$ cat config.mk
export PLATFORM = ihp-sg13g2
export DESIGN_NAME = zube_fifo_mailbox
export DESIGN_NICKNAME = d
export VERILOG_FILES = /design/src/rtl/zube_fifo_mailbox.sv
export SDC_FILE = /design/constraint.sdc
export NUM_CORES = 1
export LEC_CHECK = 0
export BUFFER_PORTS_ARGS = -buffer_cell sg13g2_buf_1
export CORE_MARGIN = 17
export CORE_UTILIZATION = 45
export CTS_CLUSTER_SIZE = 7
export DETAILED_ROUTE_END_ITERATION = 8
export GPL_TIMING_DRIVEN = 0
export HOLD_SLACK_MARGIN = 0.08
export PLACE_DENSITY = 0.68
export SYNTH_ARGS = -nofsm -noshare
export SYNTH_HDL_FRONTEND = slang
export SYNTH_SLANG_ARGS = --single-unit
$ cat constraint.sdc
create_clock -name clk -period 1.6 [get_ports clk]
set_input_delay 0.08 -clock clk [delete_from_list [all_inputs] [get_ports clk]]
set_output_delay 0.08 -clock clk [all_outputs]
set_load 0.03 [all_outputs]
$ cat src/rtl/zube_fifo_mailbox.sv
`default_nettype none
// ============================================================================
// Module   : zube_fifo_mailbox
// Purpose  : Z80 <-> Wishbone mailbox built from two byte FIFOs.
//            RX carries Z80 -> host bytes, TX carries host -> Z80 bytes.
//            It provides per-FIFO levels, sticky error flags and a maskable
//            level interrupt.
// Ports    : clk, reset (sync, active-high)
//            Z80 side : z80_write_strobe_b, z80_read_strobe_b, z80_ioreq_b,
//                       z80_m1, z80_address_bus[7:0], z80_data_bus_in[7:0],
//                       z80_data_bus_out[7:0], z80_bus_dir
//            WB side  : wb_cyc_in, wb_stb_in, wb_we_in, wb_addr_in[31:0],
//                       wb_data_in[31:0], wb_ack_out, wb_data_out[31:0]
//            irq_out  : |(pending & enable)
// Options  : ZUBE_FIFO_THRESHOLD_EN adds the THRESH register at +16 and the
//            RX-level threshold interrupt (pending/enable bit 3).
// Revision : 1.0  initial release
// ============================================================================
module zube_fifo_mailbox #(
    parameter logic [31:0] BASE_ADDRESS   = 32'h3000_0000,
    parameter int          FIFO_DEPTH     = 16,
    parameter logic [7:0]  Z80_BASE_RESET = 8'h80
) (
    input  logic        clk,
    input  logic        reset,
    input  logic        z80_write_strobe_b,
    input  logic        z80_read_strobe_b,
    input  logic        z80_ioreq_b,
    input  logic        z80_m1,
    input  logic [7:0]  z80_address_bus,
    input  logic [7:0]  z80_data_bus_in,
    output logic [7:0]  z80_data_bus_out,
    output logic        z80_bus_dir,
    input  logic        wb_cyc_in,
    input  logic        wb_stb_in,
    input  logic        wb_we_in,
    input  logic [31:0] wb_addr_in,
    input  logic [31:0] wb_data_in,
    output logic        wb_ack_out,
    output logic [31:0] wb_data_out,
    output logic        irq_out
);
    localparam int              c_AW   = $clog2(FIFO_DEPTH);
    localparam int              c_LW   = c_AW + 1;
    localparam logic [c_LW-1:0] c_FULL = c_LW'(FIFO_DEPTH);

    // ---------------- Z80 strobe/address/data synchronisers ----------------
    logic       w_io_rd, w_io_wr;
    logic       r_rd_s1, r_rd_s2, r_rd_d, r_wr_s1, r_wr_s2, r_wr_d;
    logic [7:0] r_addr_s1, r_addr_s2, r_data_s1, r_data_s2;

    assign w_io_rd = z80_m1 & ~z80_ioreq_b & ~z80_read_strobe_b;
    assign w_io_wr = z80_m1 & ~z80_ioreq_b & ~z80_write_strobe_b;

    always_ff @(posedge clk) begin
        if (reset) begin
            r_rd_s1 <= 1'b0; r_rd_s2 <= 1'b0; r_rd_d <= 1'b0;
            r_wr_s1 <= 1'b0; r_wr_s2 <= 1'b0; r_wr_d <= 1'b0;
            r_addr_s1 <= '0; r_addr_s2 <= '0;
            r_data_s1 <= '0; r_data_s2 <= '0;
        end else begin
            r_rd_s1 <= w_io_rd; r_rd_s2 <= r_rd_s1; r_rd_d <= r_rd_s2;
            r_wr_s1 <= w_io_wr; r_wr_s2 <= r_wr_s1; r_wr_d <= r_wr_s2;
            r_addr_s1 <= z80_address_bus; r_addr_s2 <= r_addr_s1;
            r_data_s1 <= z80_data_bus_in; r_data_s2 <= r_data_s1;
        end
    end

    // One access per Z80 strobe: act only on the synced rising edge.
    logic       w_rd_edge, w_wr_edge, w_z_hit_data, w_z_hit_stat;
    logic [7:0] r_base;
    assign w_rd_edge    = r_rd_s2 & ~r_rd_d;
    assign w_wr_edge    = r_wr_s2 & ~r_wr_d;
    assign w_z_hit_data = (r_addr_s2 == r_base);
    assign w_z_hit_stat = (r_addr_s2 == (r_base + 8'd1));

    // ---------------- Wishbone decode ----------------
    logic w_sel_base, w_sel_data, w_sel_stat, w_sel_irq, w_sel_thr;
    logic w_wb_hit, w_wb_act, w_wb_wr, w_wb_rd;
    assign w_sel_base = (wb_addr_in == BASE_ADDRESS);
    assign w_sel_data = (wb_addr_in == BASE_ADDRESS + 32'd4);
    assign w_sel_stat = (wb_addr_in == BASE_ADDRESS + 32'd8);
    assign w_sel_irq  = (wb_addr_in == BASE_ADDRESS + 32'd12);
`ifdef ZUBE_FIFO_THRESHOLD_EN
    assign w_sel_thr  = (wb_addr_in == BASE_ADDRESS + 32'd16);
`else
    assign w_sel_thr  = 1'b0;
`endif
    assign w_wb_hit = wb_cyc_in & wb_stb_in &
                      (w_sel_base | w_sel_data | w_sel_stat | w_sel_irq | w_sel_thr);
    // Side effects only on the first cycle of a hit (before ack goes out).
    assign w_wb_act = w_wb_hit & ~wb_ack_out;
    assign w_wb_wr  = w_wb_act & wb_we_in;
    assign w_wb_rd  = w_wb_act & ~wb_we_in;

    // ---------------- FIFOs ----------------
    logic [7:0]      r_rx_mem [FIFO_DEPTH];
    logic [7:0]      r_tx_mem [FIFO_DEPTH];
    logic [c_AW-1:0] r_rx_wp, r_rx_rp, r_tx_wp, r_tx_rp;
    logic [c_LW-1:0] r_rx_level, r_tx_level, w_rx_level_nxt, w_tx_level_nxt;
    logic            w_rx_full, w_rx_empty, w_tx_full, w_tx_empty;
    logic            w_rx_push, w_rx_pop, w_tx_push, w_tx_pop;
    logic            w_z_push_req, w_z_pop_req, w_wb_push_req, w_wb_pop_req;

    assign w_rx_full  = (r_rx_level == c_FULL);
    assign w_rx_empty = (r_rx_level == '0);
    assign w_tx_full  = (r_tx_level == c_FULL);
    assign w_tx_empty = (r_tx_level == '0);

    assign w_z_push_req  = w_wr_edge & w_z_hit_data;
    assign w_z_pop_req   = w_rd_edge & w_z_hit_data;
    assign w_wb_push_req = w_wb_wr & w_sel_data;
    assign w_wb_pop_req  = w_wb_rd & w_sel_data;

    // Acceptance is judged on the level at the start of the cycle.
    assign w_rx_push = w_z_push_req  & ~w_rx_full;
    assign w_rx_pop  = w_wb_pop_req  & ~w_rx_empty;
    assign w_tx_push = w_wb_push_req & ~w_tx_full;
    assign w_tx_pop  = w_z_pop_req   & ~w_tx_empty;

    always_comb begin
        w_rx_level_nxt = r_rx_level;
        if (w_rx_push && !w_rx_pop)      w_rx_level_nxt = r_rx_level + c_LW'(1);
        else if (!w_rx_push && w_rx_pop) w_rx_level_nxt = r_rx_level - c_LW'(1);
        w_tx_level_nxt = r_tx_level;
        if (w_tx_push && !w_tx_pop)      w_tx_level_nxt = r_tx_level + c_LW'(1);
        else if (!w_tx_push && w_tx_pop) w_tx_level_nxt = r_tx_level - c_LW'(1);
    end

    always_ff @(posedge clk) begin
        if (w_rx_push) r_rx_mem[r_rx_wp] <= r_data_s2;
        if (w_tx_push) r_tx_mem[r_tx_wp] <= wb_data_in[7:0];
    end

    always_ff @(posedge clk) begin
        if (reset) begin
            r_rx_wp <= '0; r_rx_rp <= '0; r_rx_level <= '0;
            r_tx_wp <= '0; r_tx_rp <= '0; r_tx_level <= '0;
        end else begin
            if (w_rx_push) r_rx_wp <= r_rx_wp + c_AW'(1);
            if (w_rx_pop)  r_rx_rp <= r_rx_rp + c_AW'(1);
            if (w_tx_push) r_tx_wp <= r_tx_wp + c_AW'(1);
            if (w_tx_pop)  r_tx_rp <= r_tx_rp + c_AW'(1);
            r_rx_level <= w_rx_level_nxt;
            r_tx_level <= w_tx_level_nxt;
        end
    end

    logic [7:0] w_rx_lvl8, w_tx_lvl8, w_z_status;
    assign w_rx_lvl8  = 8'(r_rx_level);
    assign w_tx_lvl8  = 8'(r_tx_level);
    assign w_z_status = {4'b0, w_rx_empty, w_tx_full, w_rx_full, ~w_tx_empty};

    // ---------------- Z80 read-data driver ----------------
    logic r_driven;
    always_ff @(posedge clk) begin
        if (reset) begin
            r_driven         <= 1'b0;
            z80_data_bus_out <= '0;
        end else if (w_rd_edge && w_z_hit_data) begin
            r_driven         <= 1'b1;
            z80_data_bus_out <= w_tx_empty ? 8'hFF : r_tx_mem[r_tx_rp];
        end else if (w_rd_edge && w_z_hit_stat) begin
            r_driven         <= 1'b1;
            z80_data_bus_out <= w_z_status;
        end else if (!r_rd_s2) begin
            r_driven         <= 1'b0;
            z80_data_bus_out <= '0;
        end
    end
    // Raw RD_n gates the transceiver so it releases the bus immediately.
    assign z80_bus_dir = r_driven & ~z80_read_strobe_b;

    // ---------------- Errors and interrupts ----------------
    logic       w_set_under, w_set_rx_ovf, w_set_tx_ovf, w_stat_w1c, w_irq_wr, w_thr_set;
    logic       r_err_under, r_err_tx_ovf, r_err_rx_ovf;
    logic [3:0] r_pend, r_en, w_pend_set, w_pend_clr, w_en_wr;
    logic [7:0] r_thresh;

    assign w_set_under  = w_z_pop_req & w_tx_empty;
    assign w_set_rx_ovf = w_z_push_req & w_rx_full;
    assign w_set_tx_ovf = w_wb_push_req & w_tx_full;
    assign w_stat_w1c   = w_wb_wr & w_sel_stat;
    assign w_irq_wr     = w_wb_wr & w_sel_irq;

`ifdef ZUBE_FIFO_THRESHOLD_EN
    // Fires only on the cycle the RX level crosses up to the threshold.
    assign w_thr_set = (r_thresh != 8'd0) && (w_rx_lvl8 < r_thresh) &&
                       (8'(w_rx_level_nxt) >= r_thresh);
    assign w_en_wr   = wb_data_in[11:8];
    logic w_unused_bits;
    assign w_unused_bits = &{1'b0, wb_data_in[31:19], wb_data_in[15:12]};
`else
    assign w_thr_set = 1'b0;
    assign w_en_wr   = {1'b0, wb_data_in[10:8]};
    logic w_unused_bits;
    assign w_unused_bits = &{1'b0, wb_data_in[31:19], wb_data_in[15:11], r_thresh};
`endif

    assign w_pend_set = {w_thr_set, w_set_under | w_set_rx_ovf | w_set_tx_ovf,
                         w_tx_pop, w_rx_push};
    assign w_pend_clr = w_irq_wr ? wb_data_in[3:0] : 4'b0;

    always_ff @(posedge clk) begin
        if (reset) begin
            r_err_under  <= 1'b0;
            r_err_tx_ovf <= 1'b0;
            r_err_rx_ovf <= 1'b0;
            r_pend       <= '0;
            r_en         <= '0;
        end else begin
            r_err_under  <= w_set_under  | (r_err_under  & ~(w_stat_w1c & wb_data_in[18]));
            r_err_tx_ovf <= w_set_tx_ovf | (r_err_tx_ovf & ~(w_stat_w1c & wb_data_in[17]));
            r_err_rx_ovf <= w_set_rx_ovf | (r_err_rx_ovf & ~(w_stat_w1c & wb_data_in[16]));
            r_pend       <= w_pend_set | (r_pend & ~w_pend_clr);
            if (w_irq_wr) r_en <= w_en_wr;
        end
    end
    assign irq_out = |(r_pend & r_en);

    // ---------------- Wishbone register file ----------------
    logic [31:0] w_rd_data;
    always_comb begin
        w_rd_data = '0;
        if (w_sel_base)      w_rd_data = {24'b0, r_base};
        else if (w_sel_data) w_rd_data = w_rx_empty ? 32'd0 : {23'b0, 1'b1, r_rx_mem[r_rx_rp]};
        else if (w_sel_stat) w_rd_data = {13'b0, r_err_under, r_err_tx_ovf, r_err_rx_ovf,
                                          w_tx_lvl8, w_rx_lvl8};
        else if (w_sel_irq)  w_rd_data = {20'b0, r_en, 4'b0, r_pend};
        else if (w_sel_thr)  w_rd_data = {24'b0, r_thresh};
    end

    always_ff @(posedge clk) begin
        if (reset) begin
            wb_ack_out  <= 1'b0;
            wb_data_out <= '0;
            r_base      <= Z80_BASE_RESET;
            r_thresh    <= '0;
        end else begin
            wb_ack_out <= w_wb_hit & ~wb_ack_out;
            if (w_wb_rd) wb_data_out <= w_rd_data;
            if (w_wb_wr && w_sel_base) r_base <= wb_data_in[7:0];
`ifdef ZUBE_FIFO_THRESHOLD_EN
            if (w_wb_wr && w_sel_thr) r_thresh <= wb_data_in[7:0];
`endif
        end
    end
endmodule
`default_nettype wire

==> impl_metrics.ini, run 1 <==
[final_layout]
syn_to_final_growth_pct = 26.25
finalNetCount = 2166
drive_gt1_share_pct = 9.620
num_antenna_cells = 0
stdcell_count = 2079
post-route-util_pct = 57.57

[route]
routed_wl_um = 66950
vias = 12303
wl_metal2_um = 35110
avgViaCountPerCell = 5.918
wl_metal4_um = 1963
dr.pass1.iters = 4
post_drt_wl_per_cell_um = 32.20
ant_nets = 0
route.metal3.wl_um = 29870
drtIter0Drc = 560
drcViolationCount = 0

[worst_hold_path]
hold_path_startpoint = wb_addr_in[2]
hold_path.class = primary input to flip-flop

[timing]
rsz0062_at_grt = yes
drv_fanout = 0
fin_ws_ns = -0.1229
tightestPinTransition_ns = 0.5142
fin_worst_skew_ns = 0.01880
finalCritPeriodShare_pct = 107.7
fmax_ghz = 0.5804
drv_slew = 0
finalCriticalPeriod_ns = 1.723
finalSetupViolations = 113
whs_ns = 0.1655
slew_headroom_pct = 79.49
hold_violations = 0

[synthesis]
syn_avg_cell_area_sq_um = 23.34
synth.area.top_cells = dfrbpq_1 (56%), mux2_1 (16%), mux4_1 (8.2%)
synthDistinctLibCells = 34
synth_warnings = 1
yosysSeqAreaShare_pct = 56.49
synth_area_sq_um = 32260
yosys.area.top_type = dfrbpq_1
synth_seq_cells = 372
netlist_instances = 1382
synth_top_area_share_pct = 56.49

[setup_path]
path_max_fanout = 8
cpPeakStageDelay_ns = 0.23
crit_path_top_delay_cell = nor4_2
r2r-start = r_addr_s2[6]
cp-end-kind = flip-flop
cp-startpoint = r_addr_s2[6]
crit_path_cell_trace = xnor2_1 > nand4_1 > nor4_2 > nand2b_1 > buf_8 > buf_16 > nor4_2 > buf_8 > mux2_1
critPathKind = flip-flop to flip-flop
arrival_ns = 1.94
critical_path.top_delay_family = simple AND/OR/NAND/NOR gates
cp-start-kind = flip-flop
worst-path-buf-inv = 3
worstPathRequired_ns = 1.81

[grt]
gr-total-overflow = 0
grt_pass1_wl_um = 99530
grt_max_degree = 9
grt_pass1_vias = 12897
antenna_found_initial = 0
grtUsageTotal_pct = 9.533

[clock_network]
htree_num_levels = 3
cts_tree = built
cts_sinks = 372
clock_tree.root_cell = buf_8
cts_buffers = 63
clk_latency_ns = 0.35
clockBufferDepth = 3
clk_pin_slew_ns = 0.03

[die]
start_util_pct = 45.60
nWellTaps = 0
dieArea_sq_um = 91050
fp.dieW_um = 301.7
rows = 70
fp.coreArea_sq_um = 70740
io_pins = 132
fp.dieH_um = 301.7

[placement]
port_buffers = 87
dpl.cell_count = 1924
routabilityCongestion = 0.4559
place_ws_ns = -0.5387
dp_hpwl_um = 48850

[status]
status = complete, but fails checks
violations = negative setup slack

[power_and_ir_drop]
p_leak_uw = 2.152
vdd_drop_max_mv = 6.832
power_density_nw_per_um2 = 527.5
total_power_uw = 21480

[run]
maxCapViolCount = 0
[cell usage after synthesis (all sizes together)]
cell type	count
or2	3
mux4	69
xor2	8
nand4	30
a21o	8
inv	25
nor2	48
a221oi	18
buf	161
nand3	22
nor2b	55
mux2	283
nand2	59
nand3b	9
xnor2	18
and4	3
or3	1
a21oi	41
and3	4
a22oi	12
nor3	24
tielo	1
dfrbpq	372
o21ai	25
nor4	36
and2	24
nand2b	15
or4	7
tiehi	1
[layer usage]
metal	vias up	track usage (%)	share of wire [%]
Metal1	6338	-	-
Metal2	5662	23.14	52
Metal3	299	15.45	45
Metal4	4	0.3041	2.9
Metal5	-	0	0.012
[final timing paths]
path | endpoint | slack (ns) | cells past startpoint
max | r_rx_mem[0][1] | -0.12 | 9
min | r_pend[1] | 0.17 | 4
max reg2reg | r_rx_mem[0][1] | -0.12 | 9
min reg2reg | r_data_s2[4] | 0.24 | 1
[kinds of logic after synthesis]
| kind of cell | Yosys count | share of synthesized area (%) |
|---|---|---|
| flops | 372 | 56.49 |
| mux | 352 | 24.07 |
| simple gates | 340 | 10.14 |
| buf+inv | 186 | 4.697 |
| compound gates | 104 | 3.385 |
| xor+xnor | 26 | 1.170 |
| other cells | 2 | 0.04500 |
[worst min-delay path: cells and delay by family]
| kind | cells | cell delay (ns) |
|---|---|---|
| buffers and inverters | 2 | 0.21 |
| and+or+nand+nor | 1 | 0.08 |
| AOI/OAI and AO/OA | 1 | 0.08 |
[cells in the final DEF, fill, tap and decap left out, types with 40 or more instances in the layout]
cell type / netlist / final
a21oi_1: 41 / 40
tiehi: 1 / 372
mux2_1: 283 / 283
nand2_1: 59 / 55
nor2b_1: 55 / 53
buf_8: 2 / 42
buf_16: 0 / 58
mux4_1: 69 / 69
nor2_1: 48 / 45
dfrbpq_1: 372 / 363
buf_1: 115 / 283
[state kept, by name, indices dropped and copies added (netlist names), 3 cells and up, named ones only]
name	count
r_addr_s2	8
z80_data_bus_out	8
r_tx_level	5
r_addr_s1	8
r_data_s1	8
r_rx_wp	4
r_base	8
r_rx_rp	4
r_rx_mem	128
r_tx_rp	4
r_tx_wp	4
r_en	3
r_pend	4
wb_data_out	16
r_tx_mem	128
r_data_s2	8
r_rx_level	5
[power by group]
part | internal (uW) | total (uW) | switching (uW)
registers | 12600 | 12700 | 11.0
clock network | 5550 | 8340 | 2790
logic | 157 | 490 | 332
[final cells by class]
class / count / area [sq um]
clock buffer: 66 / 2798
buffer: 150 / 1597
clock inverter: 1 / 5.443
multi-input combinational: 822 / 12670
inverter: 25 / 136.1
fill: 3532 / 30020
timing repair buffer: 255 / 2464
sequential: 372 / 18240
tie: 388 / 2816
[through the flow]
| step | instance area, sq um | TNS, ns |
|---|---|---|
| 2_1_floorplan | 35060 | 0 |
| 3_3_place_gp | 35690 | -60.20 |
| 3_5_place_dp | 36190 | -111.29 |
| 4_1_cts | 40290 | -0.4513 |
| 5_1_grt | 40730 | -19.63 |
| 6_report | 40730 | -6.202 |
[what timing repair did]
item / in CTS / in global routing
endpoints found under the hold margin: 54 / 1
hold buffers: 37 / 1
endpoints found under the setup margin: 297 / 302
setup buffers: 31 / 31
pin swaps: 26 / 19
resized for setup: 95 / 44
(Power assumes the default switching activity.)
==> run 2, diff against run 1 <==
Settings changed: ABC_AREA set to 1, TNS_END_PERCENT set to 10.
==> run 2 against run 1 <==
Against the previous run: cell area increased by 7.9%; sequential share of layout area down 3.3 points; final cell count rose by 41%; power grew 0.39%; register-to-register slack lost 0.03 ns; core utilization increased by 3.0 points; clock skew decreased by 0.0041 ns; the run still ends with negative setup slack unresolved; critical endpoint is now r_rx_level[4]; sequential cell count is the same; setup slack got worse by 0.030 ns; clock power is 1% higher; first-iteration DRC count increased by 140%; die area up 1.9%.
==> impl_metrics.ini, run 2 <==
[status]
status = complete, but fails checks
violations = negative setup slack

[worst_hold_path]
hold_path_startpoint = wb_data_in[6]
whs_endpoint = r_tx_mem[2][6]
hold_path.class = primary input to flip-flop
holdPathStages = 3

[clock_network]
cts_buffers = 63
cts_sinks = 372
htree_num_levels = 3
clk_latency_ns = 0.35
clockBufferDepth = 3
clk_pin_slew_ns = 0.03
cts_tree = built
clock_tree.root_cell = buf_8

[route]
dr.pass1.iters = 5
avgViaCountPerCell = 5.921
drcViolationCount = 0
drtIter0Drc = 1370
post_drt_wl_per_cell_um = 28.74
ant_nets = 0
vias = 17324
routed_wl_um = 84100

[grt]
grt_pass1_wl_um = 121500
grt_max_degree = 11
grtUsageTotal_pct = 11.37
antenna_found_initial = 0
gr-total-overflow = 0
grt_pass1_vias = 16473

[die]
start_util_pct = 45.45
fp.coreArea_sq_um = 72530
io_pins = 132
nWellTaps = 0
fp.dieW_um = 304.7
fp.dieH_um = 304.7
rows = 71
dieArea_sq_um = 92810

[setup_path]
critPathKind = flip-flop to flip-flop
r2r-start = r_base[1]
rr_endpoint = r_rx_level[4]
path_max_fanout = 6
worstPathRequired_ns = 1.83
arrival_ns = 1.98
regToRegSetupSlack_ns = -0.15
cp-end-kind = flip-flop
reg2reg_depth = 14
cp-start-kind = flip-flop

[run]
maxCapViolCount = 0

[synthesis]
synthTopCellsByCount = o21ai_1 (401), dfrbpq_1 (372), nand2_1 (372)
synth.area.top_cells = dfrbpq_1 (55%), o21ai_1 (11%), nand2_1 (8.2%)
synth_top_area_share_pct = 55.29
synth_comb_area_leader = simple AND/OR/NAND/NOR gates
yosys.area_share.simple_pct = 18.19
synthDistinctLibCells = 35
syn_avg_cell_area_sq_um = 15.58
synth_seq_cells = 372
synth_mux_area_share_pct = 0
ys.flop_type = dfrbpq_1
synth-compound-area-share_pct = 17.28
synth_xor_area_share_pct = 0.7045
synth_warnings = 1
yosysMostFrequentCell = o21ai_1
yosysSeqAreaShare_pct = 55.29
synth_area_sq_um = 32960
netlist_instances = 2116
yosys.area.top_type = dfrbpq_1

[final_layout]
stdcell_count = 2926
fillers = 3737
final_common_cell = o21ai_1
num_antenna_cells = 0
reg_top3 = r_rx_mem x128, r_tx_mem x128, wb_data_out x16
design_area_sq_um = 43950
drive_gt1_share_pct = 13.84
finalNetCount = 3013
syn_to_final_growth_pct = 33.34
multi_input_area_sq_um = 12230
regArea_sq_um = 18230
layout_common_cells = o21ai_1 (401), tiehi (372), dfrbpq_1 (366), nand2_1 (335), buf_1 (312)

[power_and_ir_drop]
total_power_uw = 21570
power_density_nw_per_um2 = 490.7
vdd_drop_max_mv = 13.36
p_leak_uw = 2.075

[placement]
dp_hpwl_um = 61960
port_buffers = 96
dpl.cell_count = 2717
dpl_cell_area_sq_um = 37330
place_ws_ns = -0.6782
routabilityCongestion = 0.5363

[timing]
drv_fanout = 0
finalCriticalPeriod_ns = 1.753
tns_ns = -11.37
tightestPinTransition_ns = 0.3705
fin_worst_skew_ns = 0.01465
slew_headroom_pct = 85.22
finalCritPeriodShare_pct = 109.6
fin_ws_ns = -0.1534
finalSetupViolations = 186
fmax_ghz = 0.5703
rsz0062_at_grt = yes
drv_slew = 0
hold_violations = 0
run 2: changes by cell type after synthesis, sizes merged, moves of 28 or more:
cell / delta
a21oi: +145
buf: +28
inv: +162
mux2: -283
mux4: -69
nand2: +328
nand3: +102
nor2: +44
nor4: -32
o21ai: +376
run 2: timing repair:
action	in CTS	in global routing
setup buffers	67	63
setup endpoints to repair	285	306
gates resized for setup	212	186
hold endpoints to repair	35	0
pin swaps	33	54
hold buffers	35	0
run 2: worst max-delay path, cell delays in order (launching register included):
cell and delay, ns:
dfrbpq_1 0.18, buf_8 0.08, xnor2_1 0.12, nand2_2 0.09, nor3_2 0.13, nand4_1 0.11
buf_2 0.13, buf_2 0.11, nor2_2 0.15, nand2_2 0.09, a21oi_2 0.11, nand2b_1 0.11
nand3_1 0.09, nand2_1 0.05, nor2b_1 0.10
run 2: layer usage:
layer / GRT usage [%] / up-vias / wire length (um) / share of wire (%)
Metal2: 27.95 / 7975 / 41810 / 50
Metal5: 0 / - / 229 / 0.27
Metal4: 0.8875 / 28 / 6281 / 7.5
Metal3: 17.75 / 823 / 35780 / 43
Metal1: - / 8498 / - / -
run 2: cells by family (layout without fill, tap and decap cells):
kind of cell / after synthesis / in the layout
AO/OA/AOI/OAI: 616 / 616
XOR/XNOR: 16 / 16
buffers and inverters: 376 / 800
flip-flops: 372 / 372
other: 2 / 388
AND/OR/NAND/NOR: 734 / 734
run 2: how the worst max path moves through the flow:
| stage | startpoint | to | slack [ns] | cells after the start |
|---|---|---|---|---|
| final | r_base[1] | r_rx_level[4] | -0.15 | 14 |
| after detailed placement | r_base[3] | r_rx_mem[14][5] | -0.68 | 14 |
| after CTS | r_base[2] | r_rx_mem[14][5] | -0.12 | 15 |
| after floorplan | wb_ack_out | r_rx_level[4] | 0.08 | 16 |
| after global routing | wb_ack_out | r_rx_level[4] | -0.26 | 17 |
| after global placement | flip-flop | z80_data_bus_out[1] | -0.30 | 10 |
run 2: power breakdown:
part / internal [uW] / switching [uW]
Sequential: 12600 / 8.28
Combinational: 143 / 354
Clock: 5550 / 2870
Total: 18300 / 3230
run 2: final cells by class:
type                            instances  area share, %
Clock buffer                           66          6.365
Buffer                                184          5.441
Inverter                              187          2.514
Clock inverter                          1        0.01238
Multi-Input combinational cell       1366          27.81
Tie cell                              388          6.407
Sequential cell                       372          41.49
Timing Repair Buffer                  362          9.961
run 2: through the flow:
step / hold slack [ns] / utilization, %
finish: 0.1152 / 60.60
global route: 0.09475 / 60.60
CTS: 0.08019 / 58.50
detailed placement: 0.2056 / 51.46
global placement: 0.2004 / 50.27
floorplan: 0.1401 / -
